[src/rtl/multichannel_delay_store.sv]
// N-channel circular delay line in external SDRAM behind a read/write/busy/rvalid controller handshake.
// Optional memory-handshake watchdog: define MULTICHANNEL_DELAY_STORE_TIMEOUT_EN.
module multichannel_delay_store #(
   parameter int ADDR_W      = 24,
   parameter int DATA_W      = 16,
   parameter int CH_W        = 1,
   parameter int TIMEOUT_CYC = 4096
) (
   input  logic                     clk50,
   input  logic                     rst,
   input  logic signed [DATA_W-1:0] idata,
   input  logic [CH_W-1:0]          ichan,
   input  logic                     ivalid,
   output logic                     iready,
   input  logic [ADDR_W-CH_W-1:0]   delay,
   output logic signed [DATA_W-1:0] odata,
   output logic [CH_W-1:0]          ochan,
   output logic                     ovalid,
   input  logic                     oready,
   input  logic                     lrclk,
   output logic                     mem_write,
   output logic                     mem_read,
   output logic [ADDR_W-1:0]        mem_waddr,
   output logic [ADDR_W-1:0]        mem_raddr,
   output logic [DATA_W-1:0]        mem_wdata,
   input  logic [DATA_W-1:0]        mem_rdata,
   input  logic                     mem_busy,
   input  logic                     mem_rvalid,
   output logic                     err,
   output logic [3:0]               state
);

   localparam int PTR_W = ADDR_W - CH_W;
   localparam int NCH   = 1 << CH_W;

   typedef enum logic [3:0] {
      IDLE    = 4'd0,
      LATCH   = 4'd1,
      WR_REQ  = 4'd2,
      WR_ACK  = 4'd3,
      WR_DONE = 4'd4,
      RD_REQ  = 4'd5,
      RD_ACK  = 4'd6,
      RD_WAIT = 4'd7,
      OUT     = 4'd8
   } state_t;

   state_t                   st, st_nxt;
   logic [PTR_W-1:0]         wptr [NCH];
   logic [PTR_W-1:0]         fill [NCH];
   logic [PTR_W-1:0]         rptr, d_l;
   logic [CH_W-1:0]          ch_l;
   logic signed [DATA_W-1:0] data_l;
   logic                     busy_q;
   logic                     accept, advance, out_direct, rd_cap;
   logic                     wr_nxt, rd_nxt, ov_nxt;

   assign mem_waddr = {ch_l, wptr[ch_l]};
   assign mem_raddr = {ch_l, rptr};
   assign mem_wdata = data_l;
   assign state     = st;

`ifdef MULTICHANNEL_DELAY_STORE_TIMEOUT_EN
   localparam int CNT_W = $clog2(TIMEOUT_CYC + 1);
   logic [CNT_W-1:0] tcnt;
   logic             tmo, to_fire;

   assign tmo = (st >= WR_REQ) && (st <= RD_WAIT) && (tcnt == CNT_W'(TIMEOUT_CYC - 1));

   always_ff @(posedge clk50) begin
      if (rst || st_nxt != st || st < WR_REQ || st > RD_WAIT)
         tcnt <= '0;
      else
         tcnt <= tcnt + 1'b1;
   end
`else
   logic unused_timeout_cfg;
   assign unused_timeout_cfg = (TIMEOUT_CYC != 0);
   assign err = 1'b0;
`endif

   always_comb begin
      st_nxt     = st;
      accept     = 1'b0;
      advance    = 1'b0;
      out_direct = 1'b0;
      rd_cap     = 1'b0;
      wr_nxt     = 1'b0;
      rd_nxt     = 1'b0;
      ov_nxt     = 1'b0;
      unique case (st)
         IDLE:    if (ivalid) begin accept = 1'b1; st_nxt = LATCH; end
         LATCH:   st_nxt = WR_REQ;
         WR_REQ:  if (!mem_busy && lrclk) begin wr_nxt = 1'b1; st_nxt = WR_ACK; end
         WR_ACK:  if (mem_busy && !busy_q) st_nxt = WR_DONE; else wr_nxt = 1'b1;
         WR_DONE: if (!mem_busy) begin
            advance = 1'b1;
            // Zero delay bypasses the read; an unprimed line outputs silence.
            if (d_l == '0 || fill[ch_l] < d_l) begin
               out_direct = 1'b1;
               ov_nxt     = 1'b1;
               st_nxt     = OUT;
            end else begin
               st_nxt = RD_REQ;
            end
         end
         RD_REQ:  if (!mem_busy && lrclk) begin rd_nxt = 1'b1; st_nxt = RD_ACK; end
         RD_ACK:  if (mem_busy && !busy_q) st_nxt = RD_WAIT; else rd_nxt = 1'b1;
         RD_WAIT: if (mem_rvalid) begin rd_cap = 1'b1; ov_nxt = 1'b1; st_nxt = OUT; end
         OUT:     if (oready) st_nxt = IDLE; else ov_nxt = 1'b1;
         default: st_nxt = IDLE;
      endcase
`ifdef MULTICHANNEL_DELAY_STORE_TIMEOUT_EN
      to_fire = 1'b0;
      // Only a stalled state times out, so a completing WR_DONE always advances pointers.
      if (tmo && st_nxt == st) begin
         to_fire = 1'b1;
         wr_nxt  = 1'b0;
         rd_nxt  = 1'b0;
         ov_nxt  = 1'b1;
         st_nxt  = OUT;
      end
`endif
   end

   always_ff @(posedge clk50) begin
      if (rst) begin
         st        <= IDLE;
         busy_q    <= 1'b0;
         mem_write <= 1'b0;
         mem_read  <= 1'b0;
         iready    <= 1'b0;
         ovalid    <= 1'b0;
         odata     <= '0;
         ochan     <= '0;
         data_l    <= '0;
         ch_l      <= '0;
         d_l       <= '0;
         rptr      <= '0;
         for (int unsigned i = 0; i < NCH; i++) begin
            wptr[i] <= '0;
            fill[i] <= '0;
         end
`ifdef MULTICHANNEL_DELAY_STORE_TIMEOUT_EN
         err <= 1'b0;
`endif
      end else begin
         st        <= st_nxt;
         busy_q    <= mem_busy;
         mem_write <= wr_nxt;
         mem_read  <= rd_nxt;
         iready    <= accept;
         ovalid    <= ov_nxt;
         if (accept) begin
            data_l <= idata;
            ch_l   <= ichan;
            d_l    <= delay;   // PTR_W-wide, so already capped at D-1
         end
         if (st == LATCH)
            rptr <= wptr[ch_l] - d_l;
         if (advance) begin
            wptr[ch_l] <= wptr[ch_l] + 1'b1;
            if (fill[ch_l] != '1)
               fill[ch_l] <= fill[ch_l] + 1'b1;
         end
         if (out_direct) begin
            odata <= (d_l == '0) ? data_l : '0;
            ochan <= ch_l;
         end
         if (rd_cap) begin
            odata <= mem_rdata;
            ochan <= ch_l;
         end
`ifdef MULTICHANNEL_DELAY_STORE_TIMEOUT_EN
         if (to_fire) begin
            odata <= '0;
            ochan <= ch_l;
            err   <= 1'b1;
         end
`endif
      end
   end

endmodule

[config.mk]
export PLATFORM = ihp-sg13g2
export DESIGN_NAME = multichannel_delay_store
export DESIGN_NICKNAME = d
export VERILOG_FILES = /design/src/rtl/multichannel_delay_store.sv
export SDC_FILE = /design/constraint.sdc
export NUM_CORES = 1
export LEC_CHECK = 0
export BUFFER_PORTS_ARGS = -buffer_cell sg13g2_buf_1
export CAP_MARGIN = 20
export CELL_PAD_IN_SITES_DETAIL_PLACEMENT = 1
export CELL_PAD_IN_SITES_GLOBAL_PLACEMENT = 2
export CORE_MARGIN = 20
export CORE_UTILIZATION = 30
export CTS_CLUSTER_DIAMETER = 40
export DETAILED_ROUTE_END_ITERATION = 16
export GPL_TIMING_DRIVEN = 0
export PLACE_DENSITY_LB_ADDON = 0.1
export SYNTH_ARGS = -nofsm -noshare
export SYNTH_HDL_FRONTEND = slang
export SYNTH_SLANG_ARGS = --single-unit
[constraint.sdc]
create_clock -name clk50 -period 4.9 [get_ports clk50]
set_input_delay 0.49 -clock clk50 [delete_from_list [all_inputs] [get_ports clk50]]
set_output_delay 0.49 -clock clk50 [all_outputs]
set_load 0.005 [all_outputs]
[ihp-sg13g2_excerpts/config.mk]
# Excerpt of ihp-sg13g2/config.mk
# A value set with ?= is a default, which the design's own settings replace.
export DONT_USE_CELLS += \
sg13g2_lgcp_1 \
sg13g2_sighold \
sg13g2_slgcp_1 \
sg13g2_dfrbp_2
export MIN_ROUTING_LAYER    ?= Metal2
export MAX_ROUTING_LAYER    ?= Metal5
[ihp-sg13g2_excerpts/tech.lef]
# Excerpt of ihp-sg13g2/lef/sg13g2_tech.lef
LAYER Metal1
  TYPE ROUTING ;
  DIRECTION HORIZONTAL ;
  PITCH 0.42 ;
  WIDTH 0.16 ;
END Metal1
LAYER Metal2
  TYPE ROUTING ;
  DIRECTION VERTICAL ;
  PITCH 0.48 ;
  WIDTH 0.20 ;
END Metal2
LAYER Metal3
  TYPE ROUTING ;
  DIRECTION HORIZONTAL ;
  PITCH 0.42 ;
  WIDTH 0.20 ;
END Metal3
LAYER Metal4
  TYPE ROUTING ;
  DIRECTION VERTICAL ;
  PITCH 0.48 ;
  WIDTH 0.20 ;
END Metal4
LAYER Metal5
  TYPE ROUTING ;
  DIRECTION HORIZONTAL ;
  PITCH 0.42 ;
  WIDTH 0.20 ;
END Metal5
# Excerpt of ihp-sg13g2/lef/sg13g2_stdcell.lef
SITE CoreSite
  CLASS CORE ;
  SIZE 0.48 BY 3.78 ;
END CoreSite
[ihp-sg13g2_excerpts/setRC.tcl]
# Excerpt of ihp-sg13g2/setRC.tcl
# Resistance in kohm and capacitance in pF, per um of wire. Final timing uses extracted values instead.
set_layer_rc -layer Metal2 -resistance 2.53519E-03 -capacitance 1.69121E-04
set_layer_rc -layer Metal3 -resistance 1.54329E-03 -capacitance 1.82832E-04
set_layer_rc -layer Metal4 -resistance 6.31424E-04 -capacitance 1.66454E-04
set_layer_rc -layer Metal5 -resistance 6.84051E-04 -capacitance 8.57431E-05
set_wire_rc -signal -resistance 2.07259E-03 -capacitance 1.73072E-04
set_wire_rc -clock -resistance 2.48603E-03 -capacitance 1.44812E-04
[ihp-sg13g2_excerpts/cells.lib]
/* An excerpt, not the whole library; the values are those that the flow read. It holds, for a
   selection of cell families, the type with the most instances after synthesis (run 1). Some cells
   of the worst setup path after layout (run 1) are included. Delay tables are given for some arcs
   of that path, cut to the rows and columns near its slews and loads. Where several tables fit an
   arc's edges, the slowest sets its delay; tables that set no delay on this path are left out.
   Further tables are examples, with their first few index points only. Other cells, attributes and
   tables are omitted. */
/* ihp-sg13g2/lib/sg13g2_stdcell_typ_1p20V_25C.lib */
library (sg13g2_stdcell_typ_1p20V_25C) {
  delay_model : table_lookup;
  capacitive_load_unit (1,pf);
  leakage_power_unit : "1pW";
  time_unit : "1ns";
  voltage_unit : "1V";
  nom_temperature : 25;
  nom_voltage : 1.2;
  operating_conditions (sg13g2_stdcell_typ_1p20V_25C) {
    process : 1;
    temperature : 25;
    voltage : 1.2;
  }
  power_lut_template (POWER_7x7ds1) {
    variable_1 : input_transition_time;
    variable_2 : total_output_net_capacitance;
  }
  lu_table_template (TIMING_DELAY_7x7ds1) {
    variable_1 : input_net_transition;
    variable_2 : total_output_net_capacitance;
  }
  power_lut_template (passive_POWER_7x1ds1) {
    variable_1 : input_transition_time;
  }
  cell (sg13g2_a21oi_1) {
    area : 9.072;
    cell_leakage_power : 114.477;
    pin (Y) {
      direction : "output";
      function : "!((A1*A2)+B1)";
      max_capacitance : 0.3;
    }
    pin (A1) {
      direction : "input";
      capacitance : 0.00301392;
    }
    pin (A2) {
      direction : "input";
      capacitance : 0.00304949;
    }
    pin (B1) {
      direction : "input";
      capacitance : 0.00287829;
    }
  }
  cell (sg13g2_buf_2) {
    area : 9.072;
    pin (X) {
      direction : "output";
      function : "A";
      max_capacitance : 0.6;
      timing () {
        related_pin : "A";
        timing_sense : positive_unate;
        timing_type : combinational;
        cell_rise (TIMING_DELAY_7x7ds1) {
          index_1 ("0.0186, 0.0966, 0.174");
          index_2 ("0.001, 0.0468");
          values ( \
            "0.0560683, 0.126202", \
            "0.0935084, 0.164723", \
            "0.117733, 0.190429" \
          );
        }
      }
    }
    pin (A) {
      direction : "input";
      capacitance : 0.00261926;
    }
  }
  cell (sg13g2_dfrbpq_1) {
    area : 48.9888;
    cell_leakage_power : 510.516;
    pin (Q) {
      direction : "output";
      function : "IQ";
      max_capacitance : 0.3;
      timing () {
        related_pin : "CLK";
        timing_sense : non_unate;
        timing_type : rising_edge;
        cell_rise (TIMING_DELAY_7x7ds1) {
          index_1 ("0.0186, 0.0966");
          index_2 ("0.001, 0.0234, 0.039, 0.0648");
          values ( \
            "0.156312, 0.221556, 0.264872, 0.336742", \
            "0.193883, 0.259702, 0.303134, 0.374646" \
          );
        }
      }
    }
    pin (CLK) {
      direction : "input";
      capacitance : 0.00276968;
      internal_power () {
        rise_power (passive_POWER_7x1ds1) {
          index_1 ("0.0186, 0.0966");
          values ( \
            "0.0110468, 0.0106605" \
          );
        }
      }
    }
    pin (D) {
      direction : "input";
      capacitance : 0.00141962;
    }
    pin (RESET_B) {
      direction : "input";
      capacitance : 0.00508666;
    }
    ff (IQ,IQN) {
      clear : "RESET_B'";
      clocked_on : "CLK";
      next_state : "D";
    }
  }
  cell (sg13g2_mux2_1) {
    area : 18.144;
    pin (X) {
      direction : "output";
      function : "(!S*A0)+(S*A1)";
      max_capacitance : 0.3;
      timing () {
        related_pin : "S";
        timing_sense : negative_unate;
        timing_type : combinational;
        when : "(A0 * !A1)";
        cell_fall (TIMING_DELAY_7x7ds1) {
          index_1 ("0.0966, 0.174, 0.3294");
          index_2 ("0.001, 0.0234, 0.039");
          values ( \
            "0.171992, 0.237997, 0.274246", \
            "0.193266, 0.259153, 0.295551", \
            "0.223782, 0.289763, 0.326061" \
          );
        }
      }
    }
    pin (A0) {
      direction : "input";
      capacitance : 0.00278055;
    }
    pin (A1) {
      direction : "input";
      capacitance : 0.00288461;
    }
    pin (S) {
      direction : "input";
      capacitance : 0.00505031;
    }
  }
  cell (sg13g2_nand2_1) {
    area : 7.2576;
    cell_leakage_power : 81.2456;
    pin (Y) {
      direction : "output";
      function : "!(A*B)";
      max_capacitance : 0.3;
      timing () {
        related_pin : "B";
        timing_sense : negative_unate;
        timing_type : combinational;
        cell_rise (TIMING_DELAY_7x7ds1) {
          index_1 ("0.0966, 0.174");
          index_2 ("0.001, 0.0234, 0.039");
          values ( \
            "0.0522366, 0.133473, 0.178013", \
            "0.0659379, 0.1681, 0.217453" \
          );
        }
      }
      internal_power () {
        related_pin : "B";
        rise_power (POWER_7x7ds1) {
          index_1 ("0.0186, 0.0966, 0.174");
          index_2 ("0.001, 0.0234, 0.039");
          values ( \
            "0.00191815, 0.00206323, 0.00203896", \
            "0.00176814, 0.00192937, 0.00193448", \
            "0.00188254, 0.00186873, 0.00190522" \
          );
        }
      }
    }
    pin (A) {
      direction : "input";
      capacitance : 0.00288593;
    }
    pin (B) {
      direction : "input";
      capacitance : 0.00297812;
    }
  }
  cell (sg13g2_nor3_1) {
    area : 9.072;
    pin (Y) {
      direction : "output";
      function : "!(A+B+C)";
      max_capacitance : 0.3;
      timing () {
        related_pin : "C";
        timing_sense : negative_unate;
        timing_type : combinational;
        cell_fall (TIMING_DELAY_7x7ds1) {
          index_1 ("0.0966, 0.174");
          index_2 ("0.001, 0.0234");
          values ( \
            "0.0474234, 0.119443", \
            "0.0598103, 0.153787" \
          );
        }
      }
    }
    pin (A) {
      direction : "input";
      capacitance : 0.00301098;
    }
    pin (B) {
      direction : "input";
      capacitance : 0.00302226;
    }
    pin (C) {
      direction : "input";
      capacitance : 0.00289876;
    }
  }
  cell (sg13g2_o21ai_1) {
    area : 9.072;
    cell_leakage_power : 126.64;
    pin (Y) {
      direction : "output";
      function : "!((A1+A2)*B1)";
      max_capacitance : 0.3;
      timing () {
        related_pin : "A2";
        timing_sense : negative_unate;
        timing_type : combinational;
        cell_fall (TIMING_DELAY_7x7ds1) {
          index_1 ("0.0966, 0.174, 0.3294, 0.6408");
          index_2 ("0.001, 0.0234");
          values ( \
            "0.0625656, 0.168741", \
            "0.0752713, 0.197652", \
            "0.0903018, 0.244209", \
            "0.105905, 0.314431" \
          );
        }
      }
    }
    pin (A1) {
      direction : "input";
      capacitance : 0.00337155;
    }
    pin (A2) {
      direction : "input";
      capacitance : 0.0033406;
    }
    pin (B1) {
      direction : "input";
      capacitance : 0.00320963;
    }
  }
}
# Word level (Yosys, flattened, before mapping)
# Memory sizes are Yosys's and may differ from the RTL's. A register that Yosys moved wholly into a read port is not among the register bits.
# Cells that the tools add are included.
dict set report op_classes {
  add_sub_neg 3
  multipliers 0
  div 0
  n_lt_le_gt_ge 1
  eq_ne 17
  shift 0
  mux 49
  n_bitwise 0
  reduce_logical 11
}
# cell n
set ops {}
lappend ops {{two-way mux 16 bit} 3}
lappend ops {{adder 23 x 1 -> 23 bit (second input constant)} 2}
lappend ops {{two-way mux 23 bit} 2}
lappend ops {{OR reduction 23 bit} 2}
lappend ops {{two-way mux 4 bit} 9}
lappend ops {{one-hot mux 4 bit (9 select lines)} 1}
lappend ops {{two-way mux 1 bit} 31}
lappend ops {{zero test 23 bit} 1}
lappend ops {{less-than comparator 23 bit} 1}
lappend ops {{!= test 23 bit (second input constant)} 1}
lappend ops {{subtractor 23 bit} 1}
lappend ops {{== test 4 x 3 -> 1 bit (second input constant)} 4}
lappend ops {{!= test 2 bit (second input constant)} 8}
lappend ops {{== test 4 x 2 -> 1 bit (second input constant)} 2}
lappend ops {{AND reduction 8 bit} 1}
lappend ops {{== test 4 x 1 -> 1 bit (second input constant)} 1}
lappend ops {{== test 4 bit (second input constant)} 1}
lappend ops {{zero test 4 bit} 1}
lappend ops {{one-hot mux 1 bit (2 select lines)} 2}
lappend ops {{one-hot mux 1 bit (3 select lines)} 1}
lappend ops {{logical AND 1 bit} 2}
lappend ops {{zero test 1 bit} 2}
lappend ops {{nonzero test 2 bit} 1}
lappend ops {{logical OR 1 bit} 1}
dict set report word_totals {
  reg_bits 89
  latchBits 0
  mem_bits_rw 92
  mem_bits_ro 0
  input_bits 63
  output_inout_bits 90
  word_cells 95
  mem_count 2
}
# name words word_bits rd rd_ports_with_merged_regs wr line_no
set memory_table {}
lappend memory_table {fill 2 23 1 1 2 50} ;# logic [PTR_W-1:0] fill [NCH];
lappend memory_table {wptr 2 23 1 1 2 49} ;# logic [PTR_W-1:0] wptr [NCH];

# Logic depth before layout (Yosys ltp)
# Gate-level depths: netlist (run 1).
dict set report depth {
  depth_word 7
  mapped_depth 19
  ltp_nobuf 14
}

# Worst setup path before layout (run 1)
# No wires, ideal clock.
dict set report synth_path {
  path_kind {reg-to-reg}
  from {reg (tool-made name)}
  to {mem wptr[0][22] in the netlist's numbering}
  setup_ns 0.128
  t_arrival_ns 2.043
  required_ns 4.772
  slack_ns 2.729
  path_stages_with_launch 17
  path_buffers 5
  synth_period_minus_slack_ns 2.171
  path_cell_list {dfrbpq_1 buf_16 buf_16 buf_16 buf_16 o21ai_1 nand4_1 nor2_2 nand3_1 nor2b_2 nand3_1 nand3b_1 buf_4 nor4_2 nand2_2 xor2_1 o21ai_1}
}
# item line_no
set synth_lines {}
lappend synth_lines {{to (decl)} 49}

# The excerpt's cells in the synthesized netlist (run 1)
# cell n area_um2
set synth_cells_by_type {}
lappend synth_cells_by_type {dfrbpq_1 182 8916.0}
lappend synth_cells_by_type {nand2_1 175 1270.1}
lappend synth_cells_by_type {o21ai_1 137 1242.9}
lappend synth_cells_by_type {a21oi_1 98 889.1}
lappend synth_cells_by_type {nor3_1 30 272.2}
lappend synth_cells_by_type {mux2_1 26 471.7}
lappend synth_cells_by_type {buf_2 7 63.5}
lappend synth_cells_by_type {{types not in the excerpt (32)} 606 6374.6}
lappend synth_cells_by_type {{all cells} 1261 19499.9}

# Slew, load and delay along the final worst setup path (run 1)
# With extracted wires. A load is pins plus wire; the timer also models wire resistance, so a delay can differ from the table's value at that load.
dict set report layout_path_start {
  path_kind {reg-to-reg}
  launch_clk_at_ns 0.3808
}
# cell arc edge_in_out input_wire_delay_ns input_slew_ns fanout load_cap_pF arc_delay_ns
set layout_arcs {}
lappend layout_arcs {dfrbpq_1 CLK->Q rise->rise 0.0000 0.0279 1 0.0247 0.2293}
lappend layout_arcs {buf_16 A->X rise->rise 0.0005 0.1060 3 0.0356 0.1034}
lappend layout_arcs {buf_1 A->X rise->rise 0.0005 0.0266 8 0.0662 0.2373}
lappend layout_arcs {buf_16 A->X rise->rise 0.0007 0.2731 3 0.0263 0.1460}
lappend layout_arcs {buf_1 A->X rise->rise 0.0003 0.0327 8 0.0810 0.2798}
lappend layout_arcs {buf_16 A->X rise->rise 0.0024 0.3328 3 0.0236 0.1590}
lappend layout_arcs {buf_1 A->X rise->rise 0.0003 0.0349 8 0.0754 0.2668}
lappend layout_arcs {buf_4 A->X rise->rise 0.0005 0.3098 3 0.0148 0.1929}
lappend layout_arcs {buf_1 A->X rise->rise 0.0001 0.0450 8 0.0584 0.2237}
lappend layout_arcs {buf_1 A->X rise->rise 0.0005 0.2418 3 0.0302 0.2030}
lappend layout_arcs {buf_1 A->X rise->rise 0.0002 0.1297 8 0.0732 0.2960}
lappend layout_arcs {mux2_1 S->X rise->fall 0.0016 0.3016 5 0.0258 0.2895}
lappend layout_arcs {a221oi_1 A2->Y fall->rise 0.0009 0.0974 1 0.0051 0.1862}
lappend layout_arcs {o21ai_1 A2->Y rise->fall 0.0000 0.1335 2 0.0098 0.1132}
lappend layout_arcs {a221oi_1 B2->Y fall->rise 0.0001 0.0789 1 0.0050 0.1656}
lappend layout_arcs {nor3_1 C->Y rise->fall 0.0000 0.1318 2 0.0107 0.0884}
lappend layout_arcs {nor4_2 B->Y fall->rise 0.0001 0.0861 7 0.0378 0.3493}
lappend layout_arcs {nor2_1 A->Y rise->fall 0.0008 0.3632 4 0.0232 0.2193}
lappend layout_arcs {nand2_1 B->Y fall->rise 0.0001 0.1513 2 0.0094 0.0978}
lappend layout_arcs {buf_2 A->X rise->rise 0.0001 0.0724 3 0.0152 0.1038}
lappend layout_arcs {buf_1 A->X rise->rise 0.0002 0.0428 8 0.0517 0.2034}
lappend layout_arcs {o21ai_1 A2->Y rise->fall 0.0017 0.2151 1 0.0034 0.0931}
dict set report layout_path_end {
  t_arrival_ns 4.6390
  required_ns 5.1599
  slack_ns 0.5210
}

==> flow_summary.ini, run 1 <==
[status]
status = finished, violations left
violations = fanout limit

[yosys]
netlist_top_cells_area = dfrbpq_1, nand2_1, o21ai_1
avgSynthCellArea_um2 = 15.5
syn_area_um2 = 19500
yosysTopAreaCell = dfrbpq_1
synth_cells = 1261
synth_ff_type = dfrbpq_1
yosysTopAreaCellShare_pct = 45.7
seq_area_frac_synth_pct = 45.7
synth.distinct_cells = 39
yosysWarnings = 1
synth.ff_latch_count = 182

[routing]
vias = 9638
avgRoutedWirePerCell_um = 32.1
drtIter0Drc = 398
post-route-drc-count = 0
postRouteAntennaNets = 0
metal2Wirelength_um = 28100
wirelength_um = 55100
wl_metal4_um = 699
viasPerCell = 5.61
dr.pass1.iters = 4
wl_metal3_um = 26300

[global_route]
grt_overflow = 0
grt_pass1_vias = 10600
grt_pass1_wl_um = 80600
grt_max_degree = 17
antenna_found_initial = 0
grtUsageTotal_pct = 8.37

[hold_path]
hold_start = idata[14]
hold_class = primary input to register

[timing]
fin_ws_ns = 0.521
setup_violations = 0
rsz0062_at_grt = false
maxSlewViolCount = 0
fin_crit_sh_pct = 89.4
finalClockSkew_ns = 0.00643
drv_fanout = 1
post-route-min-period_ns = 4.38
slew_headroom_pct = 85.5
hold_viol_final = 0
fmax_mhz = 228
fin_setup_tns_ns = 0
tightest_slew_ns = 0.363

[cts]
cts.sinks = 182
hold_buffers = 0
numCtsBuffers = 49
cts_tree = done
htree_levels = 5
clock_latency_ns = 0.39
cts_setup_buffers = 0
root_buffer = buf_8
clock_path_buffers = 3
clk_pin_slew_worst_paths_ns = 0.03

[worst_setup_path]
worst-path-max-fanout = 8
path_class = register to register
endpoint_kind = register
path_buf_inv = 12
start_kind = register
slowest_delay_ns = 0.35
path_delay_family = buffers and inverters
cpMostUsedCell = buf_1
cp.required_ns = 5.16
slowest_stage = nor4_2
worst_ep_arrival_time_ns = 4.64
worstPathCellList = buf_16, buf_1, buf_16, buf_1, buf_16, buf_1, buf_4, buf_1, buf_1, buf_1, mux2_1, a221oi_1, o21ai_1, a221oi_1, nor3_1, nor4_2, nor2_1, nand2_1, buf_2, buf_1, o21ai_1

[placement]
post-place-ws_ns = 0.334
dp_hpwl_um = 45400
routabilityCongestion = 0.546
port_buffers = 151

[power]
leakage_nw = 2430
irDropWorstVdd_mv = 6.32
power_density_nw_per_um2 = 196

[final_layout]
finalNetCount = 1774
area_growth_pct = 22.9
num_antenna_cells = 0
fill_cells = 4599
layout-drive-gt1-share_pct = 7.27

[floorplanning]
ioPinCount = 153
die_w_um = 295
die-area_um2 = 87000
core_region_area_um2 = 63500
fp.dieH_um = 295
fp-row-count = 66
start_util_pct = 30.7
tap-cell-count = 0

[job]
maxCapViolCount = 0
## cell families after synthesis
kind of cell	share of synthesized area, %
AO/OA/AOI/OAI	14.8
buffers and inverters	8.41
flip-flops	45.7
other	0.0744
XOR/XNOR	6.33
AND/OR/NAND/NOR	20.2
multiplexers	4.47
## worst register-to-register path: cells and delay by family, from the launching register on
kind / cells / stage delay [ns]
AND/OR/NAND/NOR: 4 / 0.76
multiplexers: 1 / 0.29
AO/OA/AOI/OAI: 4 / 0.56
flip-flops: 1 / 0.23
buffers and inverters: 12 / 2.41
## sequential cells by signal, indices dropped and copies added (netlist names), named ones only
name / flops
busy_q: 1
ch_l: 1
d_l: 23
fill: 46
iready: 1
mem_read: 1
mem_wdata: 16
mem_write: 1
ochan: 1
odata: 16
ovalid: 1
rptr: 23
state: 4
wptr: 46
## cells in the mapped netlist, types with 7 or more instances
cell	count
a21o_1	9
a21oi_1	98
a221oi_1	17
a22oi_1	33
and2_1	11
buf_1	74
buf_2	7
buf_4	20
buf_8	9
dfrbpq_1	182
inv_1	60
mux2_1	26
mux2_2	20
nand2_1	175
nand2b_1	17
nand3_1	77
nand4_1	10
nor2_1	81
nor2b_1	36
nor3_1	30
nor4_1	9
o21ai_1	137
or2_1	8
xnor2_1	72
xor2_1	13
## through the flow
| step | power, mW | instances | instance area [um^2] | utilization, % | hold slack [ns] |
|---|---|---|---|---|---|
| after CTS | 4.76 | 1719 | 24000 | 37.7 | 0.237 |
| after floorplan | 2.88 | 1442 | 20800 | - | 0.265 |
| after global placement | 3.21 | 1593 | 21900 | 34.5 | 0.276 |
| final | 4.71 | 1719 | 24000 | 37.7 | 0.270 |
| after global routing | 4.94 | 1719 | 24000 | 37.7 | 0.230 |
| after detailed placement | 3.26 | 1660 | 22400 | 35.3 | 0.278 |
## final timing paths
check                   to  slack, ns  cells after the start
max               odata[8]       0.52                     21
min          mem_wdata[14]       0.27                      3
max reg2reg       odata[8]       0.52                     21
min reg2reg    wptr[0][13]       0.29                      2
## metal layers
layer	part of all wire (%)	GRT usage (%)	vias up
Metal1	-	-	5135
Metal2	51	19.1	4421
Metal3	48	14.7	82
Metal5	0	0	-
Metal4	1.3	0.109	0
## where the power goes
part	switching (mW)	internal, mW
combinational	0.580	0.355
sequential	0.0627	2.22
clock	0.506	0.977
total	1.15	3.55
## cells in the final DEF (no fill, tap or decap), types with 26 or more instances in the layout
cell,n
a21oi_1,98
a22oi_1,33
buf_1,291
buf_8,42
dfrbpq_1,182
inv_1,70
mux2_1,26
nand2_1,175
nand3_1,77
nor2_1,81
nor2b_1,36
nor3_1,30
o21ai_1,137
tiehi,182
xnor2_1,72
## cell type report
| cell class | count | area (um^2) | area share (%) |
|---|---|---|---|
| Buffer | 114 | 1280 | 5.36 |
| Tie cell | 183 | 1330 | 5.54 |
| Sequential cell | 182 | 8920 | 37.2 |
| Clock buffer | 49 | 1500 | 6.28 |
| Clock inverter | 10 | 54.4 | 0.227 |
| Inverter | 64 | 356 | 1.48 |
| Multi-Input combinational cell | 899 | 8930 | 37.3 |
| Timing Repair Buffer | 218 | 1580 | 6.61 |
## timing repair
action | in CTS | in global routing
setup endpoints to repair | 0 | 8
gates resized for setup | 0 | 1
hold endpoints to repair | 0 | 0
Power figures use the tool's default switching activity.
==> run 2: changes to the inputs <==
CORE_UTILIZATION = 41   (was 30)
==> run 2 against run 1 <==
The flow still finishes with violations (fanout limit). Worst hold slack improved by 0.0087 ns. Sequential cell count did not move. Register-to-register slack got worse by 0.12 ns. Utilization rose by 14 points. Count of clock-buffer cells in the layout did not move. First-iteration DRC count rose by 21%. Die area fell by 23%. Critical path type unchanged. Critical endpoint is now fill[1][19].
==> flow_summary.ini, run 2 (synthesis gave the netlist of run 1 again) <==
[status]
status = finished, violations left
violations = fanout limit

[cts]
clk_pin_slew_worst_paths_ns = 0.03
clock_latency_ns = 0.38
hold_buffers = 0
numCtsBuffers = 49
cts_resized = 0
clock_path_buffers = 3
cts_tree = done
root_buffer = buf_8
cts.sinks = 182
cts_setup_buffers = 0
htree_levels = 5

[job]
maxCapViolCount = 0

[routing]
viasPerCell = 5.76
avgRoutedWirePerCell_um = 31.5
postRouteAntennaNets = 0
vias = 9899
drtIter0Drc = 483
post-route-drc-count = 0
dr.pass1.iters = 5
wirelength_um = 54100

[final_layout]
top_regs = fill: 46 flops, wptr: 46 flops
area_growth_pct = 22.8
final_cell_mix = buf_1, dfrbpq_1, tiehi, nand2_1, o21ai_1
final_common_cell = buf_1
finalNetCount = 1774
layout-drive-gt1-share_pct = 7.21
num_antenna_cells = 0

[power]
p_seq_share_pct = 48.5
power_frac_clock_pct = 31.6
leakage_nw = 1340
p_sw_share_pct = 24.6
p_sw_mw = 1.16
p_int_mw = 3.55
power_density_nw_per_um2 = 197
pwr-share-comb_pct = 19.9
irDropWorstVdd_mv = 4.44

[worst_setup_path]
worst-path-max-fanout = 8
worstReg2RegEnd = fill[1][19]
worst_ep_arrival_time_ns = 4.75
endpoint_kind = register
path_class = register to register
ff2ff_path_depth = 22
cp.required_ns = 5.15
ff2ff_setup_slack_ns = 0.41
start_kind = register

[global_route]
grtUsageTotal_pct = 10.7
grt_pass1_vias = 10600
antenna_found_initial = 0
grt_pass1_wl_um = 79800
grt_max_degree = 17
grt_overflow = 0

[floorplanning]
tap-cell-count = 0
ioPinCount = 153
start_util_pct = 42.3
die_w_um = 258
fp-row-count = 56
die-area_um2 = 66600
core_region_area_um2 = 46100
fp.dieH_um = 258

[placement]
port_buffers = 151
routabilityCongestion = 0.551
dp_hpwl_um = 44000

[timing]
maxSlewViolCount = 0
setup_violations = 0
tightest_slew_ns = 0.365
drv_fanout = 1
hold_slack_ns = 0.279
fin_crit_sh_pct = 91.7
fin_setup_tns_ns = 0
slew_headroom_pct = 85.4
fmax_mhz = 222
rsz0062_at_grt = false
hold_viol_final = 0
finalClockSkew_ns = 0.00610
post-route-min-period_ns = 4.49

[hold_path]
hold_start = delay[17]
hold_class = primary input to register
min_to = d_l[17]
holdPathStages = 3
## run 2: critical path, cell delays in order, from the launching register on
cell	delay (ns)
dfrbpq_1	0.23
buf_16	0.10
buf_1	0.21
buf_16	0.14
buf_1	0.29
buf_16	0.16
buf_1	0.31
buf_4	0.21
buf_1	0.22
buf_2	0.17
buf_1	0.30
mux2_1	0.30
nand4_1	0.13
buf_2	0.14
nor4_2	0.19
nand3b_1	0.16
nand2b_1	0.15
nand2_2	0.07
buf_8	0.08
buf_1	0.20
buf_8	0.14
buf_1	0.24
mux2_1	0.21
## run 2: worst max-delay path by stage
stage                   from  slack (ns)           to  cells after the start
finish              register        0.41  fill[1][19]                     22
global route        register         0.1  fill[1][19]                     22
CTS                 register        0.35  fill[1][19]                     22
detailed placement  register        0.39  fill[1][18]                     22
global placement    register        2.03     odata[6]                     15
floorplan           register        2.73  wptr[0][22]                     16
## run 2: through the flow
stage | util, % | setup slack [ns] | std cells | total power, mW | area (um^2)
finish | 51.9 | 0.405 | 1719 | 4.72 | 24000
global route | 51.9 | 0.0985 | 1719 | 4.92 | 24000
CTS | 51.9 | 0.355 | 1719 | 4.73 | 24000
detailed placement | 48.6 | 0.393 | 1660 | 3.25 | 22400
global placement | 47.5 | 2.03 | 1593 | 3.18 | 21900
floorplan | - | 2.73 | 1442 | 2.88 | 20800
## run 2: per-layer routing
layer	vias up	wire length (um)	track usage (%)
Metal3	134	25400	18.0
Metal2	4634	28000	25.3
Metal1	5125	-	-
Metal4	6	748	0
Metal5	-	32	0
## run 2: layout make-up
type | instances | area (um^2)
Fill cell | 3228 | 22200
Multi-Input combinational cell | 899 | 8930
Sequential cell | 182 | 8920
Timing Repair Buffer | 218 | 1580
Clock buffer | 49 | 1500
Tie cell | 183 | 1330
Buffer | 114 | 1280
Inverter | 64 | 356
Clock inverter | 10 | 54.4
## run 2: power by group through the flow
stage	registers (mW)	logic [mW]	clock network (mW)
after floorplan	2.29	0.590	0
after global placement	2.30	0.879	0
after CTS	2.29	0.943	1.50
after detailed placement	2.31	0.938	0
final	2.29	0.938	1.49
after global routing	2.30	1.04	1.57
==> run 3: changes to the inputs <==
CORE_UTILIZATION = 35   (was 41)
clock period = 3.9 ns   (was 4.9 ns; I/O delays follow)
==> run 3 against run 2 <==
The flow still finishes with violations (fanout limit). Worst setup slack worse by 0.067 ns. Sequential cell count unchanged. Via count down 1.1%. First-iteration DRC count decreased by 22%. Critical path depth grew 2. Routed wire length rose by 0.13%. Non-clock buffer count rose by 1. Count of clock-buffer cells in the layout unchanged. Sequential share of layout area fell by 0.070 points. Fmax up 26%.
==> flow_summary.ini, run 3 (synthesis gave the netlist of run 1 again) <==
[status]
status = finished, violations left
violations = fanout limit

[hold_path]
holdPathStages = 3
hold_class = primary input to register

[routing]
avgRoutedWirePerCell_um = 31.5
dr.pass1.iters = 4
drtIter0Drc = 378
wirelength_um = 54200
post-route-drc-count = 0
vias = 9788
postRouteAntennaNets = 0
viasPerCell = 5.69

[final_layout]
num_antenna_cells = 0
seq_area_um2 = 8920
final_cell_mix = buf_1, dfrbpq_1, tiehi, nand2_1, o21ai_1
fill_cells = 3887
layout-drive-gt1-share_pct = 7.91
final_util_pct = 44.2
area_growth_pct = 23.1
final_area_um2 = 24000
final_common_cell = buf_1
finalNetCount = 1775
multi_input_area_um2 = 8950
top_regs = fill: 46 flops, wptr: 46 flops

[floorplanning]
tap-cell-count = 0
die-area_um2 = 76200
die_w_um = 276
fp-row-count = 61
start_util_pct = 35.9
core_region_area_um2 = 54300
ioPinCount = 153
fp.dieH_um = 276

[job]
maxCapViolCount = 0

[worst_setup_path]
worst_ep_arrival_time_ns = 3.81
path_class = register to register
worstPathCellList = buf_16, buf_2, buf_16, buf_2, buf_16, buf_2, buf_16, buf_1, nor2b_1, a21oi_2, inv_2, nand2_1, nand2_1, o21ai_1, o21ai_1, o21ai_1, buf_2, buf_1, a221oi_1, nor3_2, a221oi_1, nor2_1, mux2_1, o21ai_1
path_delay_family = buffers and inverters
cp_num_cells = 24
slowest_stage = buf_1
cp.required_ns = 4.15
slowest_delay_ns = 0.28
endpoint_kind = register
path_buf_inv = 11
start_kind = register
ff2ff_path_depth = 24
worst-path-max-fanout = 8

[timing]
fin_crit_sh_pct = 91.3
tightest_slew_ns = 0.353
hold_slack_ns = 0.181
drv_fanout = 1
post-route-min-period_ns = 3.56
rsz0062_at_grt = false
setup_violations = 0
fmax_mhz = 281
hold_viol_final = 0
slew_headroom_pct = 85.9
finalClockSkew_ns = 0.00442
maxSlewViolCount = 0

[power]
power_density_nw_per_um2 = 246
leakage_nw = 1850
irDropWorstVdd_mv = 3.65

[placement]
place_area_um2 = 22400
dp_hpwl_um = 44500
routabilityCongestion = 0.546
port_buffers = 151

[global_route]
grt_pass1_wl_um = 80400
grt_overflow = 0
grt_max_degree = 17
grt_pass1_vias = 10700
grtUsageTotal_pct = 9.29
antenna_found_initial = 0

[cts]
clock_path_buffers = 3
clock_latency_ns = 0.38
cts_tree = done
root_buffer = buf_8
clk_pin_slew_worst_paths_ns = 0.03
numCtsBuffers = 49
cts.sinks = 182
htree_levels = 5
hold_buffers = 0
run 3: changes by cell type in the layout (fill, tap and decap cells not counted):
cell / delta
a21oi_1: -1
a21oi_2: +1
buf_1: -7
buf_2: +7
buf_4: +1
mux2_1: -1
mux2_2: +1
nor2_1: -1
nor2_2: +1
nor3_1: -1
nor3_2: +1
run 3: repair_timing:
action,4_1_cts,5_1_grt
setup endpoints to repair,86,22
setup buffers,1,0
pin swaps,1,0
cloned,0,0
endpoints found under the hold margin,0,0
gates resized for setup,8,5
run 3: worst paths after layout:
kind	startpoint	to	slack [ns]
setup / recovery	register	rptr[22]	0.34
hold reg to reg	wptr[0][13]	wptr[0][13]	0.28
setup reg to reg	register	rptr[22]	0.34
hold / removal	idata[13]	mem_wdata[13]	0.18
run 3: worst min-delay path, cell delays in order:
cell	delay [ns]
buf_1	0.05
nand2_1	0.03
a21oi_1	0.05
run 3: routing by layer:
layer	GRT usage, %	wire [um]	vias to the layer above	part of all wire (%)
Metal1	-	-	5133	-
Metal2	21.4	27500	4563	51
Metal3	16.2	25900	90	48
Metal4	0.112	755	2	1.4
Metal5	0	9	-	0.017
run 3: power breakdown:
part / internal, mW / switching [mW]
sequential: 2.79 / 0.0799
combinational: 0.448 / 0.724
clock: 1.23 / 0.634
run 3: final cells by class:
| class | instances | area share [%] |
|---|---|---|
| plain buffers | 114 | 5.35 |
| clock buffers | 49 | 6.27 |
| clock inverters | 10 | 0.227 |
| inverters | 64 | 1.48 |
| multi-input cells | 899 | 37.3 |
| flip-flops and latches | 182 | 37.1 |
| tie cells | 183 | 5.53 |
| repair buffers | 219 | 6.71 |
run 3: through the flow:
stage                     TNS [ns]  std cells  setup slack, ns  power, mW
final                            0       1720            0.338       5.91
after floorplan                  0       1442             1.73       3.62
after global placement           0       1593            0.980       4.02
after detailed placement    -23.66       1660           -0.647       4.09
after CTS                        0       1720           0.0332       5.96
after global routing             0       1720           0.0252       6.18
